File: src/rtl/coo_adj_seq_if.sv
// ============================================================================
//  Module   : coo_adj_seq_if
//  Purpose  : Bundles the handshake and bus signals between the COO adjacency
//             sequencer, the FM*WM combination stage, the external COO address
//             counter and the aggregation buffer.
//  Ports    : master - sequencer side (drives coo_incr, wr_en, fm_wm_row,
//                      cnt_reset, ADJ_fm_wm_done)
//             slave  - environment side (drives done, coo_address, skip,
//                      wr_ready, restart)
//  Revision : 1.0 - initial release
// ============================================================================
`default_nettype none

interface coo_adj_seq_if #(
  parameter int COO_BW = 3,
  parameter int ROW_BW = 1
);

  // Environment -> sequencer
  logic              done;
  logic [COO_BW-1:0] coo_address;
  logic              skip;
  logic              wr_ready;
  logic              restart;

  // Sequencer -> environment
  logic              coo_incr;
  logic              wr_en;
  logic [ROW_BW-1:0] fm_wm_row;
  logic              cnt_reset;
  logic              ADJ_fm_wm_done;

  modport master (
    input  done, coo_address, skip, wr_ready, restart,
    output coo_incr, wr_en, fm_wm_row, cnt_reset, ADJ_fm_wm_done
  );

  modport slave (
    output done, coo_address, skip, wr_ready, restart,
    input  coo_incr, wr_en, fm_wm_row, cnt_reset, ADJ_fm_wm_done
  );

endinterface

`default_nettype wire

File: src/rtl/coo_adj_seq.sv
// ============================================================================
//  Module   : coo_adj_seq
//  Purpose  : Walks the COO adjacency list and sequences FM*WM row transfers
//             into the aggregation buffer. Each COO column entry issues one
//             to COO_NUM_OF_ROWS row writes; a skip in the write phase ends
//             the entry early. Supports write backpressure and restart.
//  Ports    : clk    - clock, rising edge
//             reset  - synchronous, active-low reset
//             bus    - coo_adj_seq_if.master
//                      in : done, coo_address, skip, wr_ready, restart
//                      out: coo_incr, wr_en, fm_wm_row, cnt_reset,
//                           ADJ_fm_wm_done
//  Revision : 1.0 - initial release
// ============================================================================
`default_nettype none

module coo_adj_seq #(
  parameter int COO_NUM_OF_COLS = 6,
  parameter int COO_NUM_OF_ROWS = 2,
  parameter int COO_BW = (COO_NUM_OF_COLS > 1) ? $clog2(COO_NUM_OF_COLS) : 1,
  parameter int ROW_BW = (COO_NUM_OF_ROWS > 1) ? $clog2(COO_NUM_OF_ROWS) : 1
) (
  input  wire logic           clk,
  input  wire logic           reset,
  coo_adj_seq_if.master       bus
);

  localparam logic [COO_BW-1:0] LAST_COL = COO_BW'(COO_NUM_OF_COLS - 1);
  localparam logic [ROW_BW-1:0] LAST_ROW = ROW_BW'(COO_NUM_OF_ROWS - 1);

  typedef enum logic [1:0] {
    ST_START = 2'd0,
    ST_READ  = 2'd1,
    ST_WRITE = 2'd2,
    ST_DONE  = 2'd3
  } state_t;

  state_t            state;
  state_t            state_nxt;
  logic [ROW_BW-1:0] row;
  logic [ROW_BW-1:0] row_nxt;

  logic              coo_incr;
  logic              wr_en;
  logic [ROW_BW-1:0] fm_wm_row;
  logic              cnt_reset;
  logic              adj_done;
  logic              entry_end;

  // --------------------------------------------------------------------------
  // State and row registers
  // --------------------------------------------------------------------------
  always_ff @(posedge clk) begin
    if (!reset) begin
      state <= ST_START;
      row   <= '0;
    end else begin
      state <= state_nxt;
      row   <= row_nxt;
    end
  end

  // --------------------------------------------------------------------------
  // Next-state and output decode
  // --------------------------------------------------------------------------
  always_comb begin
    state_nxt = state;
    row_nxt   = row;
    coo_incr  = 1'b0;
    wr_en     = 1'b0;
    fm_wm_row = '0;
    cnt_reset = 1'b0;
    adj_done  = 1'b0;
    // An entry finishes on an explicit skip or after its last possible row.
    entry_end = bus.skip || (row == LAST_ROW);

    case (state)
      ST_START: begin
        cnt_reset = 1'b1;
        if (bus.done) begin
          state_nxt = ST_READ;
          row_nxt   = '0;
        end
      end

      ST_READ: begin
        // Strobe is held until the buffer accepts it.
        wr_en     = 1'b1;
        fm_wm_row = row;
        if (bus.wr_ready) begin
          state_nxt = ST_WRITE;
        end
      end

      ST_WRITE: begin
        fm_wm_row = row;
        if (entry_end) begin
          // Addresses past the last entry are treated as the last entry so a
          // runaway counter cannot keep the pass alive.
          if (bus.coo_address >= LAST_COL) begin
            state_nxt = ST_DONE;
          end else begin
            coo_incr  = 1'b1;
            row_nxt   = '0;
            state_nxt = ST_READ;
          end
        end else begin
          row_nxt   = row + ROW_BW'(1);
          state_nxt = ST_READ;
        end
      end

      ST_DONE: begin
        adj_done = 1'b1;
        if (bus.restart) begin
          state_nxt = ST_START;
        end
      end

      default: begin
        state_nxt = ST_START;
        row_nxt   = '0;
      end
    endcase
  end

  assign bus.coo_incr       = coo_incr;
  assign bus.wr_en          = wr_en;
  assign bus.fm_wm_row      = fm_wm_row;
  assign bus.cnt_reset      = cnt_reset;
  assign bus.ADJ_fm_wm_done = adj_done;

endmodule

`default_nettype wire
File: src/flat_wrapper.sv
// flat-port wrapper written by rule: the top's interface ports become plain ports
module coo_adj_seq_flat 
#(
  parameter int COO_NUM_OF_COLS = 6,
  parameter int COO_NUM_OF_ROWS = 2,
  parameter int COO_BW = (COO_NUM_OF_COLS > 1) ? $clog2(COO_NUM_OF_COLS) : 1,
  parameter int ROW_BW = (COO_NUM_OF_ROWS > 1) ? $clog2(COO_NUM_OF_ROWS) : 1
)
  (clk, reset, bus_done, bus_coo_address, bus_skip, bus_wr_ready, bus_restart, bus_coo_incr, bus_wr_en, bus_fm_wm_row, bus_cnt_reset, bus_ADJ_fm_wm_done);
  coo_adj_seq_if #(.COO_BW(COO_BW), .ROW_BW(ROW_BW)) bus_i ();
  input  wire logic clk;
  input  wire logic reset;
  input wire logic [$bits(bus_i.done)-1:0] bus_done;
  input wire logic [$bits(bus_i.coo_address)-1:0] bus_coo_address;
  input wire logic [$bits(bus_i.skip)-1:0] bus_skip;
  input wire logic [$bits(bus_i.wr_ready)-1:0] bus_wr_ready;
  input wire logic [$bits(bus_i.restart)-1:0] bus_restart;
  output wire logic [$bits(bus_i.coo_incr)-1:0] bus_coo_incr;
  output wire logic [$bits(bus_i.wr_en)-1:0] bus_wr_en;
  output wire logic [$bits(bus_i.fm_wm_row)-1:0] bus_fm_wm_row;
  output wire logic [$bits(bus_i.cnt_reset)-1:0] bus_cnt_reset;
  output wire logic [$bits(bus_i.ADJ_fm_wm_done)-1:0] bus_ADJ_fm_wm_done;
  assign bus_i.done = bus_done;
  assign bus_i.coo_address = bus_coo_address;
  assign bus_i.skip = bus_skip;
  assign bus_i.wr_ready = bus_wr_ready;
  assign bus_i.restart = bus_restart;
  assign bus_coo_incr = bus_i.coo_incr;
  assign bus_wr_en = bus_i.wr_en;
  assign bus_fm_wm_row = bus_i.fm_wm_row;
  assign bus_cnt_reset = bus_i.cnt_reset;
  assign bus_ADJ_fm_wm_done = bus_i.ADJ_fm_wm_done;
  coo_adj_seq #(.COO_NUM_OF_COLS(COO_NUM_OF_COLS), .COO_NUM_OF_ROWS(COO_NUM_OF_ROWS), .COO_BW(COO_BW), .ROW_BW(ROW_BW)) u_core (.clk(clk), .reset(reset), .bus(bus_i));
endmodule
File: config.mk
export PLATFORM = ihp-sg13g2
export DESIGN_NAME = coo_adj_seq_flat
export DESIGN_NICKNAME = d
export VERILOG_FILES = /design/src/rtl/coo_adj_seq_if.sv /design/src/rtl/coo_adj_seq.sv /design/src/flat_wrapper.sv
export SDC_FILE = /design/constraint.sdc
export NUM_CORES = 1
export LEC_CHECK = 0
export BUFFER_PORTS_ARGS = -buffer_cell sg13g2_buf_2
export CORE_AREA = 20 20 83 86
export CTS_BUF_LIST = sg13g2_buf_4
export CTS_CLUSTER_DIAMETER = 30
export CTS_CLUSTER_SIZE = 7
export DETAILED_ROUTE_END_ITERATION = 7
export DIE_AREA = 0 0 103 106
export SETUP_SLACK_MARGIN = 0.2
export SYNTH_ARGS = -nofsm -noshare
export SYNTH_HDL_FRONTEND = slang
export SYNTH_SLANG_ARGS = --single-unit
File: constraint.sdc
create_clock -name clk -period 1 [get_ports clk]
set_input_delay 0.05 -clock clk [delete_from_list [all_inputs] [get_ports clk]]
set_output_delay 0.05 -clock clk [all_outputs]
set_load 0.1 [all_outputs]
Word level (Yosys, flattened, before mapping)
Index checks and enable logic that the tools add are counted.
Storage, ports and cells
  register bits: 3
  output and inout bits: 5
  word-level logic and storage cells: 34
Cells by class
  $add $sub $neg: 1
  $lt $le $gt $ge: 1
  eq/ne operators: 7
  mux-type cells: 17
  reductions and logical operators: 6
Operator list (number)
  $mux 1: 10
  $mux 2: 5
  $pmux 2 s4: 1
  $ne 2x2->1 const B: 3
  $reduce_and 3->1: 2
  $eq 2x2->1 const B: 2
  $ge 3x3->1 const B: 1
  $ne 3x3->1 const B: 1
  $eq 2x1->1 const B: 1
  $logic_not 2->1: 1
  $pmux 1 s2: 1
  $reduce_bool 2->1: 1
  $reduce_or 2->1: 1
  $add 1x1->1 const B: 1
  $logic_or 1x1->1: 1

Depth between registers and ports, before layout
Gate-level depths: netlist of run 1.
  word-level depth: 4
  gate-level depth with buffers: 4
  gate-level depth less buffers: 3

Least setup slack after synthesis of run 1
No wires, ideal clock.
  kind: reg-to-output
  start: register u_core.state[0]
  end: output port bus_coo_incr
  arrival: 1.323 ns
  path slack: -0.373 ns
  cell stages (with the launch flop): 4
  path through: dfrbpq_1 buf_8 nand2b_2 nor3_1
Between the ends
  word-level cells in the longest chain between the ends: 2
RTL lines
  from (decl): line coo_adj_seq.sv:38  | state_t state;
  from (signal assigned): line coo_adj_seq.sv:58  | state <= state_nxt;
  $eq 2x2->1: line coo_adj_seq.sv:77  | case (state)
  $mux 1: line coo_adj_seq.sv:77
  to (decl): line flat_wrapper.sv:18  | output wire logic [$bits(bus_i.coo_incr)-1:0] bus_coo_incr;
Every way passes these cells.

Final worst setup path of run 1
Ends and elaborated chain as after synthesis.

==> impl_metrics.yaml, run 1 <==
run_status:
  outcome: "finished, final reports clean"
final_layout:
  fin_nets: 64
  final_cell_area_um2: 670
  drive_above_1_share_pct: 46.3
  final_cells: 54
  num_antenna_cells: 0
  mostFrequentLayoutCells: "11 x buf_2, 5 x inv_1, 4 x buf_4"
  syn_to_final_growth_pct: 55.7
  layout_commonest_cell: "buf_2"
timing:
  slew_violations: 0
  drv_fanout: 0
  period_share_pct: 79.5
  clock.fmax_mhz: 1260
  final.min_clock_period_ns: 0.795
  finClkSkew_ns: 0.000801
  fin_hold_ws_ns: 0.0578
  setup_viol: 0
  worstMarginPinSlew_ns: 0.215
  setup-tns-final_ns: 0
  hold_viol_final: 0
  slew_headroom_pct: 91.4
  rsz0062_at_grt: "true"
detailed_routing:
  ant_nets: 0
  num_vias: 246
  firstDrtPassIters: 2
  avgViaCountPerCell: 4.56
  wl_mm: 1.13
  drc: 0
  route.detailed.wl_per_inst_um: 21.0
  drtIter0Drc: 22
hold_path:
  hp-class: "input port to flip-flop"
global_route:
  track_usage_pct: 1.60
  grt_start_max_net_pins: 9
  antenna_found_initial: 0
  grt_pass1_vias: 235
  grt_pass1_wl_mm: 1.69
  overflow: 0
place:
  place.gp.congestion: 0.453
  dp_hpwl_um: 961
  numPortBuffers: 13
  dpl-instance-area_um2: 559
  dp_cells: 47
floorplan:
  die_h_um: 106
  rows: 16
  core_area_um2: 3770
  ios: 14
  initial_core_util_pct: 11.4
  fp.dieArea_um2: 10900
  tap_cells: 0
  die_w_um: 103
logic_synthesis:
  synthesis.area_um2: 430
  ys_seq_elements: 3
  syn_area_per_cell_um2: 13.4
  synthCells: 32
  seq_area_frac_synth_pct: 34.2
  synth.distinct_cells: 18
  yosys_warnings: 1
worst_setup_path:
  cp_cell_sequence: "nand2b_2 -> nor3_2 -> buf_8"
  critPathBufInv: 1
  cp.required_ns: 0.95
  critPathKind: "flip-flop to output pin"
  crit_family: "simple AND/OR/NAND/NOR gates"
  arrival_ns: 0.74
  max_stage_delay_ns: 0.19
  crit_slowest_cell: "dfrbpq_2"
  crit_path_start_kind: "flip-flop"
  critPathCaptureType: "output pin"
  path_max_fanout: 4
cts:
  clk_pin_slew_ns: 0.03
  clock-sinks: 3
  cts_max_level: 1
  cts_max_path_buffers: 2
  cts_tree: "done"
  holdBufCountCts: 0
  clk_latency_ns: 0.15
  root_buffer: "buf_4"
  numCtsBuffers: 3
power_and_ir_drop:
  max-vdd-ir-drop_mv: 1.29
  leakage_uw: 0.196
  power.density_nw_per_um2: 709
job:
  maxCapViolations: 0
-- registers in the layout, indices dropped and copies added (netlist names) --
name,flops
u_core.row,1
u_core.state,2
-- repair_timing --
action                                  in CTS  in global routing
endpoints found under the setup margin       4                  5
setup buffers                                1                  2
pin swaps                                    0                  1
resized for setup                            6                  2
-- cells by family (layout without fill, tap and decap cells) --
family | after synthesis | in the layout | share of synthesized area, %
and+or+nand+nor | 15 | 15 | 32.9
AOI/OAI and AO/OA | 7 | 7 | 16.0
DFF | 3 | 3 | 34.2
muxes | 1 | 1 | 4.64
buffers and inverters | 5 | 25 | 10.5
other | 1 | 3 | 1.69
-- path summary, 6_finish.rpt --
kind                   startpoint               to  slack (ns)  depth (start not counted)
setup reg to reg  u_core.state[0]       u_core.row        0.22                          4
hold / removal              reset  u_core.state[1]        0.06                          3
setup / recovery  u_core.state[0]     bus_coo_incr        0.21                          3
hold reg to reg        u_core.row       u_core.row        0.36                          2
-- power by group --
part	switching (uW)	internal (uW)
Sequential	5.67	178
Clock	41.4	112
Combinational	88.4	49.5
Total	135	339
-- per-layer routing --
metal,global-route usage [%],routed length (um),up-vias
Metal4,0,0,0
Metal3,1.71,289,0
Metal1,-,-,149
Metal5,0,0,-
Metal2,5.24,843,97
-- stage by stage --
step / utilization (%) / power, uW / setup slack, ns
final: 17.7 / 475 / 0.205
after global routing: 17.7 / 501 / 0.156
after CTS: 17.3 / 478 / 0.165
after detailed placement: 14.8 / 309 / 0.214
after global placement: 14.8 / 307 / 0.239
after floorplan: - / 285 / 0.0455
-- tightest hold or removal path, cell delays in order --
cell     delay [ns]
buf_2          0.06
o21ai_1        0.04
a21oi_1        0.03
-- cell usage after synthesis --
library cell  number  area share, %
inv_1              4            5.1
a21oi_1            3            6.3
dfrbpq_1           3             34
nor2_1             3            5.1
o21ai_1            3            6.3
nand2b_1           2            4.2
nor3_1             2            4.2
or2_1              2            4.2
a221oi_1           1            3.4
and2_1             1            2.1
buf_8              1            5.5
mux2_2             1            4.6
nand2_1            1            1.7
nand2b_2           1            3.4
nand3_1            1            2.1
or2_2              1            2.5
or3_2              1            3.4
tiehi              1            1.7
-- area by class of cell --
class,count,area [um^2]
flip-flops and latches,3,151
inverters,4,21.8
multi-input cells,23,243
tie cells,3,21.8
clock inverters,1,5.44
fillers,286,3100
clock buffers,3,43.5
repair buffers,17,183
Note: power is estimated with default switching activity, not from simulation.
==> run 2, diff against run 1 <==
clock period = 0.8 ns   (was 1 ns; I/O delays follow)
==> impl_metrics.yaml, run 2 (same netlist as run 1, synthesis figures left out) <==
detailed_routing:
  firstDrtPassIters: 4
  drc: 0
  ant_nets: 0
  num_vias: 295
  wl_mm: 1.37
  route.detailed.wl_per_inst_um: 22.8
  drtIter0Drc: 39
  avgViaCountPerCell: 4.92
floorplan:
  fp.dieArea_um2: 10900
  die_w_um: 103
  die_h_um: 106
  core_area_um2: 3770
  tap_cells: 0
  ios: 14
  initial_core_util_pct: 11.4
  rows: 16
power_and_ir_drop:
  power_frac_seq_pct: 34.1
  power.density_nw_per_um2: 794
  power_switching_uw: 192
  max-vdd-ir-drop_mv: 1.39
  clockPowerShare_pct: 29.4
  p_sw_share_pct: 28.7
  intPower_uw: 477
  leakage_uw: 0.189
  p_comb_share_pct: 36.5
final_layout:
  mostFrequentLayoutCells: "9 x buf_2, 8 x buf_1, 4 x inv_1"
  largest_reg_flops: 2
  fin_nets: 70
  syn_to_final_growth_pct: 95.8
  n_fill_cell: 278
  top_register: "u_core.state"
  layout_commonest_cell: "buf_2"
  reg.largest.list: "u_core.state: 2 flops, u_core.row: 1 flops"
  drive_above_1_share_pct: 48.3
  utilization_pct: 22.3
  num_antenna_cells: 0
global_route:
  antenna_found_initial: 0
  grt_start_max_net_pins: 5
  overflow: 0
  track_usage_pct: 1.96
  grt_pass1_wl_mm: 2.10
  grt_pass1_vias: 305
worst_setup_path:
  cp.required_ns: 0.83
  path_max_fanout: 3
  crit_family: "flip-flops"
  cp_cell_sequence: "buf_1 -> buf_1 -> mux2_2 -> o21ai_1 -> a21oi_1"
  crit_top_cell: "buf_1"
  critPathBufInv: 2
  arrival_ns: 0.85
  critPathKind: "flip-flop to flip-flop"
  max_stage_delay_ns: 0.19
  crit_path_start_kind: "flip-flop"
  crit_slowest_cell: "dfrbpq_2"
  critPathCaptureType: "flip-flop"
cts:
  cts_max_level: 1
  root_buffer: "buf_4"
  numCtsBuffers: 3
  holdBufCountCts: 0
  clock-sinks: 3
  cts_max_path_buffers: 2
  clk_pin_slew_ns: 0.03
  clk_latency_ns: 0.16
  cts_tree: "done"
run_status:
  outcome: "finished, violations left"
  violations: "negative setup slack"
timing:
  slew_violations: 0
  finClkSkew_ns: 0.00414
  clock.fmax_mhz: 1220
  hold_viol_final: 0
  slew_headroom_pct: 94.0
  setup_viol: 3
  fin_hold_ws_ns: 0.0503
  period_share_pct: 102
  final.min_clock_period_ns: 0.819
  drv_fanout: 0
  rsz0062_at_grt: "true"
  fin_ws_ns: -0.0192
  worstMarginPinSlew_ns: 0.151
hold_path:
  hp-class: "input port to flip-flop"
place:
  numPortBuffers: 13
  dp_hpwl_mm: 1.00
  place.gp.congestion: 0.459
job:
  maxCapViolations: 0
[run 2: repair_timing]
action / 4_1_cts / 5_1_grt
gates resized for setup: 12 / 1
setup buffers: 9 / 0
setup endpoints to repair: 8 / 8
pin swaps: 2 / 0
[run 2: layout make-up]
type / instances / area [um^2] / area share, %
Multi-Input combinational cell: 23 / 250 / 29.7
Clock buffer: 3 / 43.5 / 5.17
Inverter: 4 / 23.6 / 2.80
Clock inverter: 1 / 5.44 / 0.647
Sequential cell: 3 / 151 / 17.9
Tie cell: 3 / 21.8 / 2.59
Timing Repair Buffer: 23 / 347 / 41.2
[run 2: worst paths after layout]
path	slack, ns	startpoint	cells after the start	to
worst min register to register	0.36	u_core.row	2	u_core.row
worst min-delay path	0.05	reset	3	u_core.state[1]
worst max-delay path	-0.02	u_core.state[0]	5	u_core.state[1]
worst max register to register	-0.02	u_core.state[0]	5	u_core.state[1]
[run 2: per-stage QoR]
step	std cells	power, uW	setup slack [ns]	instance area, um^2	TNS, ns
final	60	669	-0.0192	842	-0.0243
after global routing	60	697	-0.0531	842	-0.238
after CTS	60	667	-0.0169	838	-0.0280
after detailed placement	47	401	0.0361	635	0
after global placement	47	397	0.0651	635	0
after floorplan	34	358	-0.136	461	-0.237
[run 2: routing by layer]
layer,up-vias,wire length (um),GRT usage [%],part of all wire (%)
Metal3,14,335,2.17,25
Metal1,162,-,-,-
Metal2,119,910,6.02,67
Metal5,-,0,0,0
Metal4,0,120,0.276,8.8
[run 2: power groups by stage]
stage / clock (uW) / combinational (uW) / sequential [uW]
final: 196 / 244 / 228
after global routing: 208 / 259 / 230
after detailed placement: 0 / 167 / 234
after floorplan: 0 / 129 / 229
after CTS: 199 / 240 / 228
after global placement: 0 / 164 / 233
[run 2: tightest hold or removal path, cell delays in order]
cell,delay [ns]
buf_2,0.06
o21ai_1,0.04
a21oi_1,0.03
==> run 3, diff against run 2 <==
CAP_MARGIN = 5   (was default)
PLACE_DENSITY = 0.35   (was default)
==> impl_metrics.yaml, run 3 (same netlist as run 1, synthesis figures left out) <==
run_status:
  outcome: "finished, violations left"
  violations: "negative setup slack"
floorplan:
  tap_cells: 0
  core_area_um2: 3770
  die_w_um: 103
  ios: 14
  fp.dieArea_um2: 10900
  rows: 16
  initial_core_util_pct: 11.4
  die_h_um: 106
timing:
  setup_viol: 1
  fin_ws_ns: -0.00597
  period_share_pct: 101
  finClkSkew_ns: 0.00359
  slew_headroom_pct: 94.1
  rsz0062_at_grt: "true"
  hold_viol_final: 0
  worstMarginPinSlew_ns: 0.147
  clock.fmax_mhz: 1240
  final.min_clock_period_ns: 0.806
  slew_violations: 0
  drv_fanout: 0
worst_setup_path:
  critPathCaptureType: "output pin"
  crit_family: "simple AND/OR/NAND/NOR gates"
  path_max_fanout: 3
  max_stage_delay_ns: 0.19
  critPathKind: "flip-flop to output pin"
  crit_path_start_kind: "flip-flop"
  cp_cell_sequence: "nand2b_2 -> nor3_2 -> buf_16"
  cp.required_ns: 0.76
  crit_slowest_cell: "dfrbpq_2"
  critPathBufInv: 1
  arrival_ns: 0.77
global_route:
  track_usage_pct: 1.62
  overflow: 0
  grt_start_max_net_pins: 9
  grt_pass1_vias: 256
  grt_pass1_wl_mm: 1.69
  antenna_found_initial: 0
place:
  dp_cells: 47
  dpl-instance-area_um2: 635
  place.gp.congestion: 0.507
  numPortBuffers: 13
  dp_hpwl_um: 906
final_layout:
  largest_reg_flops: 2
  final_cells: 59
  mostFrequentLayoutCells: "9 x buf_2, 7 x buf_1, 4 x inv_1, 4 x buf_16"
  num_antenna_cells: 0
  final_cell_area_um2: 873
  fin_nets: 69
  seq_area_um2: 151
  reg.largest.list: "u_core.state: 2 flops, u_core.row: 1 flops"
  n_fill_cell: 271
  multiInputGateArea_um2: 263
  layout_commonest_cell: "buf_2"
  utilization_pct: 23.1
  syn_to_final_growth_pct: 103
  drive_above_1_share_pct: 54.2
  top_register: "u_core.state"
cts:
  cts_max_path_buffers: 2
  root_buffer: "buf_4"
  cts_max_level: 1
  numCtsBuffers: 3
  clock-sinks: 3
  cts_tree: "done"
  clk_latency_ns: 0.15
  clk_pin_slew_ns: 0.03
power_and_ir_drop:
  leakage_uw: 0.189
  power.density_nw_per_um2: 768
  max-vdd-ir-drop_mv: 3.33
detailed_routing:
  ant_nets: 0
  drtIter0Drc: 14
  firstDrtPassIters: 3
  avgViaCountPerCell: 4.32
  num_vias: 255
  drc: 0
  wl_mm: 1.17
  route.detailed.wl_per_inst_um: 19.9
job:
  maxCapViolations: 0
hold_path:
  hp-class: "input port to flip-flop"
[run 3: per-layer routing]
metal	wire length (um)	share of wire [%]	up-vias	global-route usage, %
Metal5	0	0	-	0
Metal2	676	58	97	3.68
Metal4	0	0	0	0
Metal3	496	42	0	2.90
Metal1	-	-	158	-
[run 3: repair_timing]
item                                    CTS  global route
hold buffers                              0             0
pin swaps                                 3             4
hold endpoints to repair                  0             0
resized for setup                        11             7
setup buffers                             3             5
endpoints found under the setup margin    8             8
[run 3: worst reg2reg max path: stages (launching register included)]
cell and delay, ns:
dfrbpq_2 0.19, nand2b_2 0.13, buf_1 0.09, or2_1 0.10
a221oi_1 0.13
[run 3: final timing paths]
| check | startpoint | endpoint | slack (ns) | cells after the start |
|---|---|---|---|---|
| worst max-delay path | u_core.state[0] | bus_coo_incr | -0.006 | 3 |
| worst min-delay path | reset | u_core.state[1] | 0.05 | 3 |
| worst max register to register | u_core.state[0] | u_core.row | 0.01 | 4 |
| worst min register to register | u_core.row | u_core.row | 0.35 | 2 |
[run 3: layout make-up]
| class | instances | share of cell area [%] |
|---|---|---|
| Timing Repair Buffer | 22 | 41.4 |
| Multi-Input combinational cell | 23 | 30.1 |
| Sequential cell | 3 | 17.3 |
| Clock buffer | 3 | 4.99 |
| Inverter | 4 | 3.12 |
| Tie cell | 3 | 2.49 |
| Clock inverter | 1 | 0.624 |
[run 3: stage by stage]
stage          setup TNS [ns]  setup WS, ns  total power (uW)  hold WS [ns]
2_1_floorplan          -0.237        -0.136               358         0.127
3_3_place_gp                0        0.0443               400         0.207
3_5_place_dp                0        0.0524               399         0.209
4_1_cts               -0.0365       -0.0268               654        0.0508
5_1_grt                -0.120       -0.0475               701        0.0576
6_report             -0.00597      -0.00597               671        0.0546
[run 3: power breakdown]
| group | total, uW | switching [uW] | internal [uW] |
|---|---|---|---|
| sequential | 230 | 7.75 | 222 |
| clock | 193 | 53.4 | 140 |
| combinational | 247 | 127 | 121 |
